--- src/rtl/ldpc_pkg.sv ---
// Shared definitions for the streaming LDPC encoder: FSM encoding,
// a constant-safe clog2 and the generator-row slicing helper that the
// decoder also uses.
package ldpc_pkg;

  typedef enum logic [1:0] {
    ST_IDLE  = 2'd0,
    ST_ACCUM = 2'd1,
    ST_DONE  = 2'd2
  } ldpc_state_t;

  // Ceiling log2; returns 0 for values <= 1.
  function automatic int clog2(input int value);
    int res;
    int v;
    res = 0;
    v = value - 1;
    while (v > 0) begin
      res = res + 1;
      v = v >> 1;
    end
    return res;
  endfunction

  // Bit offset of generator row `row` when every row is `m` bits wide.
  function automatic int row_base(input int row, input int m);
    return row * m;
  endfunction

endpackage

--- src/rtl/ldpc_parity_chunk.sv ---
// Combinational partial parity of P info bits against their P generator rows.
module ldpc_parity_chunk
  import ldpc_pkg::*;
#(
  parameter int P = 6,
  parameter int M = 5
) (
  input  logic [P-1:0]   info_chunk,
  input  logic [P*M-1:0] gen_chunk,
  output logic [M-1:0]   parity_part
);

  // XOR together the generator rows selected by the set info bits.
  always_comb begin
    parity_part = '0;
    for (int i = 0; i < P; i++) begin
      if (info_chunk[i]) begin
        parity_part = parity_part ^ gen_chunk[row_base(i, M) +: M];
      end
    end
  end

endmodule

--- src/rtl/ldpc_encode_stream.sv ---
// Streaming systematic LDPC encoder: accepts K info bits, accumulates the
// N-K parity bits over K/P cycles and presents {info, parity} on a
// valid/ready output held under backpressure.
// Optional build macro LDPC_ENC_CNT_EN adds the cw_count handshake counter.
//
// state    | meaning
// ---------+------------------------------------------------------------
// ST_IDLE  | waiting for an info word, in_ready high while enabled
// ST_ACCUM | folding one P-row chunk of the generator into parity per cycle
// ST_DONE  | codeword valid and held until the sink takes it
module ldpc_encode_stream
  import ldpc_pkg::*;
#(
  parameter int N = 11,
  parameter int K = 6,
  parameter int P = 6
) (
  input  logic               clk,
  input  logic               rst,
  input  logic               i_en,
  input  logic [K*(N-K)-1:0] generator_p,
  input  logic               in_valid,
  output logic               in_ready,
  input  logic [K-1:0]       info_bits,
  output logic               out_valid,
  input  logic               out_ready,
  output logic [N-1:0]       codeword,
`ifdef LDPC_ENC_CNT_EN
  output logic [15:0]        cw_count,
`endif
  output logic               busy
);

  localparam int M      = N - K;
  localparam int NCHUNK = K / P;
  localparam int CNT_W  = (clog2(NCHUNK) < 1) ? 1 : clog2(NCHUNK);
  localparam logic [CNT_W-1:0] LAST_CHUNK = CNT_W'(NCHUNK - 1);

  ldpc_state_t      state, state_nxt;
  logic [K-1:0]     info_q;
  logic [M-1:0]     parity_q;
  logic [M-1:0]     parity_part;
  logic [CNT_W-1:0] cnt_q;
  logic [P-1:0]     info_chunk;
  logic [P*M-1:0]   gen_chunk;
  logic             accept;
  logic             deliver;
  logic             last_chunk;

  // Select the info bits and generator rows of the chunk being processed.
  always_comb begin
    info_chunk = info_q[int'(cnt_q) * P +: P];
    gen_chunk  = generator_p[row_base(int'(cnt_q) * P, M) +: P*M];
  end

  ldpc_parity_chunk #(
    .P (P),
    .M (M)
  ) u_chunk (
    .info_chunk  (info_chunk),
    .gen_chunk   (gen_chunk),
    .parity_part (parity_part)
  );

  // Next-state and handshake decode; out_ready reaches in_ready only in DONE.
  always_comb begin
    state_nxt  = state;
    in_ready   = 1'b0;
    accept     = 1'b0;
    deliver    = 1'b0;
    last_chunk = (cnt_q == LAST_CHUNK);
    case (state)
      ST_IDLE: begin
        in_ready = i_en;
        accept   = in_valid && i_en;
        if (accept) state_nxt = ST_ACCUM;
      end
      ST_ACCUM: begin
        if (i_en && last_chunk) state_nxt = ST_DONE;
      end
      ST_DONE: begin
        in_ready = i_en && out_ready;
        deliver  = i_en && out_ready;
        accept   = deliver && in_valid;
        if (deliver) state_nxt = accept ? ST_ACCUM : ST_IDLE;
      end
      default: state_nxt = ST_IDLE;
    endcase
  end

  // State register; transitions are already gated by i_en.
  always_ff @(posedge clk) begin
    if (rst) state <= ST_IDLE;
    else     state <= state_nxt;
  end

  // Info capture, parity accumulation and codeword latch on the last chunk.
  always_ff @(posedge clk) begin
    if (rst) begin
      info_q   <= '0;
      parity_q <= '0;
      cnt_q    <= '0;
      codeword <= '0;
    end else if (accept) begin
      info_q   <= info_bits;
      parity_q <= '0;
      cnt_q    <= '0;
    end else if (state == ST_ACCUM && i_en) begin
      parity_q <= parity_q ^ parity_part;
      cnt_q    <= last_chunk ? '0 : cnt_q + 1'b1;
      if (last_chunk) codeword <= {info_q, parity_q ^ parity_part};
    end
  end

  assign out_valid = (state == ST_DONE);
  assign busy      = (state != ST_IDLE);

`ifdef LDPC_ENC_CNT_EN
  // Count delivered codewords, wrapping at 16 bits.
  always_ff @(posedge clk) begin
    if (rst)          cw_count <= '0;
    else if (deliver) cw_count <= cw_count + 16'd1;
  end
`endif

endmodule

--- config.mk ---
export PLATFORM = asap7
export DESIGN_NAME = ldpc_encode_stream
export DESIGN_NICKNAME = d
export VERILOG_FILES = /design/src/rtl/ldpc_pkg.sv /design/src/rtl/ldpc_parity_chunk.sv /design/src/rtl/ldpc_encode_stream.sv
export SDC_FILE = /design/constraint.sdc
export NUM_CORES = 1
export LEC_CHECK = 0
export BUFFER_PORTS_ARGS = -buffer_cell BUFx2_ASAP7_75t_R
export CORE_MARGIN = 0.5
export CORE_UTILIZATION = 30
export CORNER = BC
export DETAILED_ROUTE_END_ITERATION = 16
export PLACE_DENSITY_LB_ADDON = 0.3
export SETUP_SLACK_MARGIN = 50.0
export SLEW_MARGIN = 30
export SYNTH_ARGS = -nofsm -noshare
export SYNTH_HDL_FRONTEND = slang
export SYNTH_SLANG_ARGS = --single-unit
export TNS_END_PERCENT = 100
--- constraint.sdc ---
# times in ps, capacitances in fF
create_clock -name clk -period 230 [get_ports clk]
set_clock_uncertainty 20 [all_clocks]
set_input_delay 34.5 -clock clk [delete_from_list [all_inputs] [get_ports clk]]
set_output_delay 34.5 -clock clk [all_outputs]
set_load 1 [all_outputs]
==> reports/results.tsv, run 1 <==
metric	value	unit
status	finished clean	
clock latency on the worst-skew pair	38	ps
vias in the first global route	2072	
Die ar.	117	µm²
crit path launch type	register	
Slew HR	73.2	%
diode count	0	
layout cell share with drive strength beyond 1	61.9	%
Hold Path Stages	3	
leakage power	22.1	nW
post-route design area	36.4	µm²
Final min period	194	ps
worst vdd ir	2270	µV
Total Routed Length	596	µm
CTS tree	built	
# clock sinks	24	
placeable core area	95.0	µm²
wire length per cell	1.64	µm
Vias	2314	
Hold Vio Cnt, Final	0	
Yosys cell types	19	
Worst Tran Pin Value	85.8	ps
post-route ant nets	0	
final setup vio count	0	
Post-Syn Area	29.0	µm²
DRC viols	0	
Port-buffer cells	54	
total CTS buffers	3	
Cell Area, Placed	34.6	µm²
H-tree Lvls	1	
first-pass iteration count of the detailed router	3	
FMAX	5.15	GHz
data arrival time of the critical path	203	ps
CP Class	reg2reg	
fill cell count	484	
Final Net Count	333	
max-cap violations	0	
Mapped Nets	265	
Cell Pwr Density	11000	mW/mm²
Syn. warnings	1	
Hold Crit Class	in2reg	
num ports	55	
post-synthesis average cell area	0.129	µm²
Post-Synthesis Cells	224	
Clock transition at path regs	34	ps
clock root buffer	BUFx2	
WP data required	239	ps
Setup TNS Final	0	ps
Placer Congestion	0.524	
CP Max Fanout	4	
crit path capture type	register	
die width	10.8	µm
chip height	10.8	µm
unrepaired setup endpoints after global routing	yes	
total track usage	6.35	%
reg2reg path depth	5	
area grow syn2layout	25.7	%
dpl hpwl	471	µm
Pins Over Slew Limit	0	
global-route wire length before repair	950	µm
Initial Utilization	30.5	%
register area share after synthesis	24.2	%
reg-to-reg slack, setup	36	ps
row cnt	36	
CTS Buffer Depth	2	
via density per instance	6.37	
#FFs+latches synth	24	
Initial DRC Count	70	
gr ovfl total	0	
Final Cycle Share	84.4	%
pin count of the biggest net entering global routing	21	
## state kept, by name, summed over array words and instances (netlist names)
signal	flops
parity_q	5
state	2
info_q	6
codeword	11
## metrics by stage
step	power, mW	worst slack, ps	hold WS, ps	utilization, %	instances
after global routing	0.413	30.3	3.21	38.3	363
after global placement	0.320	33.2	32.5	36.4	344
after detailed placement	0.321	30.9	32.6	36.4	344
after CTS	0.401	36.4	3.78	38.3	363
after floorplan	0.288	45.1	25.6	-	224
final	0.400	35.9	4.24	38.3	363
## cell families (layout without fill, tap and decap cells)
kind of cell / count (synthesis) / count (layout) / share of synthesized area, %
buffers and inverters: 64 / 131 / 11.5
flip-flops: 24 / 24 / 24.2
AND/OR/NAND/NOR: 28 / 28 / 8.45
AO/OA/AOI/OAI: 108 / 108 / 55.9
## final timing paths
kind,from,endpoint
hold reg to reg,codeword[10]$_SDFFE_PP0P_,codeword[10]$_SDFFE_PP0P_
setup / recovery,info_q[4]$_SDFFE_PP0P_,codeword[3]$_SDFFE_PP0P_
setup reg to reg,info_q[4]$_SDFFE_PP0P_,codeword[3]$_SDFFE_PP0P_
hold / removal,out_ready,state[0]$_SDFFE_PP0P_
## synth_stat cells
library cell	n	share of area (%)
INVx1	48	7.2
OA211x2	48	19
DFFHQNx1	24	24
AO211x2	20	16
NAND2x1	13	3.9
OA21x2	12	4.2
AOI211x1	10	6.0
OA31x2	10	7.5
BUFx2	9	2.3
AND3x1	7	2.1
AO21x1	6	1.8
OR3x1	6	1.8
INVx2	3	0.60
AND2x2	2	0.60
BUFx3	2	0.60
AO22x1	1	0.45
BUFx6f	1	0.50
INVx3	1	0.25
OAI21x1	1	0.40
## metal layers
layer  share of wire (%)  GRT usage [%]  wire (µm)
M2                    41           15.0        247
M3                    47           12.7        283
M4                   8.7           1.85         52
M5                   2.0           1.21         12
M6                     0              0          0
M7                     0              0          0
## cell usage in the layout, fill, tap and decap left out
master,synthesis,routed
AND3x1,7,6
AOI211x1,10,10
AND2x2,2,1
BUFx6f,1,3
AO211x2,20,20
DFFHQNx2,0,3
OR3x1,6,6
INVx2,3,4
AND3x2,0,1
DFFHQNx1,24,21
INVx1,48,47
BUFx3,2,15
OA31x2,10,10
OAI21x1,1,1
OA211x2,48,48
BUFx2,9,60
AO22x1,1,1
OA21x2,12,12
AO21x1,6,6
INVx3,1,2
AND2x4,0,1
NAND2x1,13,13
## power breakdown
part | internal, mW | total (mW) | leakage, nW | switching (mW)
registers | 0.171 | 0.179 | 4.05 | 0.00779
logic | 0.0771 | 0.148 | 17.8 | 0.0705
clock network | 0.0205 | 0.0734 | 0.179 | 0.0529
## worst max-delay path, stage by stage, from the launching register on
cell and delay [ps]:
DFFHQNx2 55, BUFx3 19, OA211x2 23, OA211x2 25, AOI211x1 18, OA31x2 24
## timing repair
| item | in CTS | in global routing |
|---|---|---|
| hold buffers | 6 | 0 |
| endpoints found under the setup margin | 20 | 20 |
| setup buffers | 9 | 0 |
| hold endpoints to repair | 6 | 0 |
| resized for setup | 9 | 3 |
| pin swaps | 13 | 1 |
## final cells by class
cell class                 count  area (µm²)  area share (%)
timing repair buffer          75        5.90            16.2
sequential                    24        7.04            19.3
multi-input combinational    136        18.7            51.4
clock inverter                 1      0.0729           0.200
inverter                      52        2.36            6.49
clock buffer                   3       0.219           0.600
tap                           72        2.10            5.76
No activity file was read; power rests on OpenSTA's default activity.
==> run 2, diff against run 1 <==
==> constraint.sdc (replaced) <==
# times in ps, capacitances in fF
create_clock -name clk -period 160 [get_ports clk]
set_clock_uncertainty 20 [all_clocks]
set_input_delay 24 -clock clk [delete_from_list [all_inputs] [get_ports clk]]
set_output_delay 24 -clock clk [all_outputs]
set_load 1 [all_outputs]
==> run 2 against run 1 <==
Compared with the run above: the flow now finishes with violations (negative setup slack); utilization grew 4.8 points; flip-flop and latch count is the same; die area unchanged; sequential power is 43% higher; via count rose by 5.0%; largest cell class unchanged; highest routed layer unchanged.
==> reports/results.tsv, run 2 (synthesized netlist as in run 1, its figures left out) <==
metric	value	unit
max-cap violations	0	
Largest regs	codeword: 11 flops, info_q: 6 flops, parity_q: 5 flops	
Final min period	192	ps
worst vdd ir	4080	µV
clock latency on the worst-skew pair	39	ps
WL M4	50	µm
placeable core area	95.0	µm²
crit path launch	info_q[1]$_SDFFE_PP0P_	
WP data required	170	ps
fill cell count	516	
# clock sinks	24	
commonest non-fill, non-tap cell in the layout	BUFx2	
Final Cycle Share	120	%
die width	10.8	µm
total track usage	6.72	%
Top Layer Used	M5	
family with the most delay on the worst path	compound AO/OA/AOI/OAI gates	
vias in the first global route	2341	
post-route ant nets	0	
Final Net Count	372	
unrepaired setup endpoints after global routing	yes	
global-route wire length before repair	1.00	mm
Initial Utilization	30.5	%
Total Routed Length	627	µm
area grow syn2layout	41.4	%
Hold Vio Cnt, Final	0	
leakage power	27.9	nW
Die ar.	117	µm²
post-route insts no fill	402	
most used cell, CP	OA211x2	
area of the multi-input gates	19.0	µm²
FMAX	5.22	GHz
internal power	0.421	mW
Gate power share	41.5	%
PnR worst setup slack	-31.5	ps
Port-buffer cells	54	
failing checks	negative setup slack	
hold slack	4.75	ps
CP max-delay cell	DFFHQNx2	
CP Class	reg2reg	
register area	7.04	µm²
M3 WL post-DR	291	µm
chip height	10.8	µm
Clock Power Share	17.3	%
data arrival time of the critical path	202	ps
total CTS buffers	3	
Critical Path Sink	parity_q[3]$_SDFFE_PP0P_	
reg2reg path depth	5	
reg-to-reg slack, setup	-32	ps
Worst Tran Pin Value	52.4	ps
diode count	0	
Setup TNS Final	-527	ps
CTS Buffer Depth	2	
layout cell share with drive strength beyond 1	67.9	%
crit path launch type	register	
row cnt	36	
slowest stage delay, CP	53	ps
CTS tree	built	
Vias	2429	
Reg with most FFs	codeword	
P_sw	0.200	mW
Clock transition at path regs	34	ps
final setup vio count	26	
Largest register FFs	11	
gr ovfl total	0	
pin count of the biggest net entering global routing	15	
DRC viols	0	
Hold Crit Class	in2reg	
pre-CTS setup slack	-32.0	ps
WL M2	271	µm
Initial DRC Count	50	
first-pass iteration count of the detailed router	2	
via density per instance	6.04	
stages on the worst setup path	5	
crit path cell chain	BUFx6f -> OA211x2 -> OA211x2 -> AOI211x1 -> OA31x2	
Inst Count DP	363	
H-tree Lvls	1	
clock root buffer	BUFx2	
Slew HR	83.6	%
Placer Congestion	0.515	
status	finished with violations	
Sw Ratio	32.2	%
WP buf/inv	1	
crit path capture type	register	
num ports	55	
commonest cells after routing, fill and taps aside	57 x BUFx2, 48 x OA211x2, 46 x INVx1	
dpl hpwl	487	µm
wire length per cell	1.56	µm
R2R Path Start	info_q[1]$_SDFFE_PP0P_	
Cell Pwr Density	15200	mW/mm²
CP Max Fanout	4	
Flop pwr share	41.2	%
reg2reg end	parity_q[3]$_SDFFE_PP0P_	
Pins Over Slew Limit	0	
## run 2: cell count changes in the layout (fill, tap and decap cells not counted), sizes merged
cell	before	now
BUF	78	117
## run 2: how the worst min path moves through the flow
stage | startpoint | to | slack (ps) | cells after the start
detailed placement | info_bits[5] | info_q[5]$_SDFFE_PP0P_ | 27 | 2
global route | i_en | state[1]$_SDFFE_PP0P_ | 3 | 4
floorplan | info_bits[0] | info_q[0]$_SDFFE_PP0P_ | 15 | 1
CTS | i_en | state[1]$_SDFFE_PP0P_ | 3 | 4
global placement | info_bits[0] | info_q[0]$_SDFFE_PP0P_ | 27 | 2
finish | i_en | state[1]$_SDFFE_PP0P_ | 5 | 4
## run 2: cell type report
class                   instances  area share (%)
clock buffers                   3           0.534
clock inverters                 1           0.178
inverters                      52            5.84
multi-input cells             136            46.3
flip-flops and latches         24            17.2
well taps                      72            5.12
repair buffers                114            24.8
## run 2: what timing repair did
item                                   CTS  global route
pin swaps                               14            10
setup endpoints to repair               38            38
gates resized for setup                 28             4
hold buffers                            13             0
gates cloned                             2             0
setup buffers                           18             2
endpoints found under the hold margin    8             0
## run 2: routing by layer
| layer | vias to the layer above | track usage (%) |
|---|---|---|
| M2 | 1272 | 15.6 |
| M1 | 1029 | - |
| M5 | 0 | 1.43 |
| M6 | 0 | 0 |
| M3 | 101 | 13.6 |
| M7 | - | 0 |
| M4 | 27 | 1.88 |
## run 2: power by group through the flow
stage / Clock [mW] / Combinational (mW) / Sequential [mW]
2_1_floorplan: 0 / 0.150 / 0.266
3_3_place_gp: 0 / 0.218 / 0.265
3_5_place_dp: 0 / 0.220 / 0.265
4_1_cts: 0.109 / 0.254 / 0.256
5_1_grt: 0.115 / 0.269 / 0.257
6_report: 0.108 / 0.258 / 0.256
## run 2: tightest hold or removal path, delay by kind of cell
| kind | cells | cell delay, ps |
|---|---|---|
| buf+inv | 2 | 22 |
| compound gates | 2 | 33 |
## run 2: stage by stage
| step | util [%] | cell area [µm²] | power (mW) |
|---|---|---|---|
| floorplan | - | 29.3 | 0.416 |
| global placement | 38.8 | 36.9 | 0.484 |
| detailed placement | 38.8 | 36.9 | 0.485 |
| CTS | 42.7 | 40.6 | 0.619 |
| global route | 43.1 | 41.0 | 0.642 |
| finish | 43.1 | 41.0 | 0.621 |
==> run 3, diff against run 2 <==
--- a/config.mk
+++ b/config.mk
@@ -5,7 +5,8 @@
 export SDC_FILE = /design/constraint.sdc
 export NUM_CORES = 1
 export LEC_CHECK = 0
-export BUFFER_PORTS_ARGS = -buffer_cell BUFx2_ASAP7_75t_R
+export ABC_CLOCK_PERIOD_IN_PS = 160
+export BUFFER_PORTS_ARGS = -buffer_cell BUFx4_ASAP7_75t_R
 export CORE_MARGIN = 0.5
 export CORE_UTILIZATION = 30
 export CORNER = BC
==> run 3 against run 2 <==
Compared with the run above: the run still ends with negative setup slack unresolved; routed wire length increased by 2.2%; sequential power hardly changed; combinational power is 9.3% higher; maximum frequency down 0.92%; critical path type unchanged; largest power group unchanged.
==> reports/results.tsv, run 3 (synthesized netlist as in run 1, its figures left out) <==
metric	value	unit
via density per instance	6.35	
CTS Buffer Depth	2	
status	finished with violations	
pin count of the biggest net entering global routing	15	
Placer Congestion	0.507	
Hold Path Stages	4	
FMAX	5.17	GHz
WP data required	169	ps
clock root buffer	BUFx2	
CP Max Fanout	4	
Pwr Total	0.643	mW
reg2reg end	parity_q[4]$_SDFFE_PP0P_	
CTS tree	built	
Largest regs	codeword: 11 flops, info_q: 6 flops, parity_q: 5 flops	
Die ar.	117	µm²
post-route insts no fill	406	
die width	10.8	µm
global-route wire length before repair	1.03	mm
gr ovfl total	0	
Hold Vio Cnt, Final	0	
unrepaired setup endpoints after global routing	yes	
crit path capture type	register	
Vias	2577	
DRC viols	0	
Final Cycle Share	121	%
Largest register FFs	11	
critical hold path startpoint	out_ready	
Reg with most FFs	codeword	
Initial Utilization	30.5	%
Worst Tran Pin Value	68.0	ps
failing checks	negative setup slack	
Port-buffer cells	54	
chip height	10.8	µm
data arrival time of the critical path	203	ps
total CTS buffers	3	
clock latency on the worst-skew pair	38	ps
crit path launch type	register	
dpl hpwl	483	µm
post-route ant nets	0	
max-cap violations	0	
num ports	55	
fill cell count	482	
layout cell share with drive strength beyond 1	68.6	%
diode count	0	
Cell Area, Placed	38.4	µm²
Final min period	193	ps
reg-to-reg slack, setup	-33	ps
Total Routed Length	641	µm
placeable core area	95.0	µm²
Final Net Count	376	
reg2reg path depth	5	
Cell Pwr Density	14900	mW/mm²
Hold Crit Class	in2reg	
WHS Endpoint	state[1]$_SDFFE_PP0P_	
wire length per cell	1.58	µm
area grow syn2layout	49.0	%
Slew HR	78.8	%
final setup vio count	27	
first-pass iteration count of the detailed router	2	
post-route design area	43.2	µm²
register area	7.04	µm²
vias in the first global route	2396	
H-tree Lvls	1	
commonest cells after routing, fill and taps aside	48 x OA211x2, 44 x INVx1, 40 x BUFx4	
# clock sinks	24	
Clock transition at path regs	34	ps
area of the multi-input gates	19.0	µm²
Initial DRC Count	40	
PnR worst setup slack	-33.3	ps
commonest non-fill, non-tap cell in the layout	OA211x2	
worst vdd ir	4710	µV
total track usage	6.87	%
R2R Path Start	info_q[1]$_SDFFE_PP0P_	
row cnt	36	
leakage power	30.4	nW
Inst Count DP	363	
CP Class	reg2reg	
Pins Over Slew Limit	0	
run 3: changes by cell type in the layout (fill, tap and decap cells not counted), sizes merged:
| cell | before | now |
|---|---|---|
| BUF | 117 | 121 |
run 3: layout make-up:
class,count,area share (%)
Clock buffer,3,0.507
Clock inverter,1,0.169
Inverter,52,5.61
Multi-Input combinational cell,136,44.1
Sequential cell,24,16.3
Tap cell,72,4.86
Timing Repair Buffer,118,28.5
run 3: critical path, stage by stage (launching register included):
cell and delay, ps:
DFFHQNx2 53, BUFx6f 17, OA211x2 24, OA211x2 25, AOI211x1 20, OA31x2 25
run 3: how the worst max path moves through the flow:
stage                                 from                        to  slack [ps]  depth (start not counted)
detailed placement  info_q[1]$_SDFFE_PP0P_  codeword[3]$_SDFFE_PP0P_         -32                          5
global route        info_q[4]$_SDFFE_PP0P_  codeword[3]$_SDFFE_PP0P_         -40                          5
CTS                 info_q[4]$_SDFFE_PP0P_  codeword[4]$_SDFFE_PP0P_         -32                          5
global placement    info_q[1]$_SDFFE_PP0P_  codeword[3]$_SDFFE_PP0P_         -31                          5
finish              info_q[1]$_SDFFE_PP0P_  parity_q[4]$_SDFFE_PP0P_         -33                          5
floorplan           info_q[1]$_SDFFE_PP0P_  codeword[0]$_SDFFE_PP0P_         -25                          5
run 3: stage by stage:
step                utilization (%)  hold WS [ps]  setup TNS (ps)  setup slack (ps)
finish                         45.4          3.21            -566             -33.3
detailed placement             40.4          32.1            -396             -32.1
CTS                            44.2          2.47            -509             -32.4
global placement               40.4          32.0            -379             -31.2
global route                   45.4          1.62            -714             -40.3
floorplan                         -          14.7            -327             -24.9
run 3: where the power goes:
group	switching [mW]	internal (mW)
registers	0.0100	0.246
clock network	0.0764	0.0295
logic	0.115	0.166
total	0.202	0.442
run 3: metal layers:
metal | part of all wire (%) | vias to the layer above | wire, µm | global-route usage (%)
M1 | - | 1037 | - | -
M2 | 41 | 1386 | 260 | 16.2
M7 | 0 | - | 0 | 0
M5 | 2.8 | 0 | 18 | 1.65
M3 | 48 | 125 | 306 | 13.8
M4 | 8.6 | 29 | 55 | 1.67
M6 | 0 | 0 | 0 | 0
run 3: timing repair:
| item | 4_1_cts | 5_1_grt |
|---|---|---|
| endpoints found under the hold margin | 7 | 0 |
| setup endpoints to repair | 38 | 38 |
| resized for setup | 35 | 7 |
| hold buffers | 13 | 0 |
| cloned | 2 | 0 |
| setup buffers | 15 | 9 |
| pin swaps | 17 | 5 |
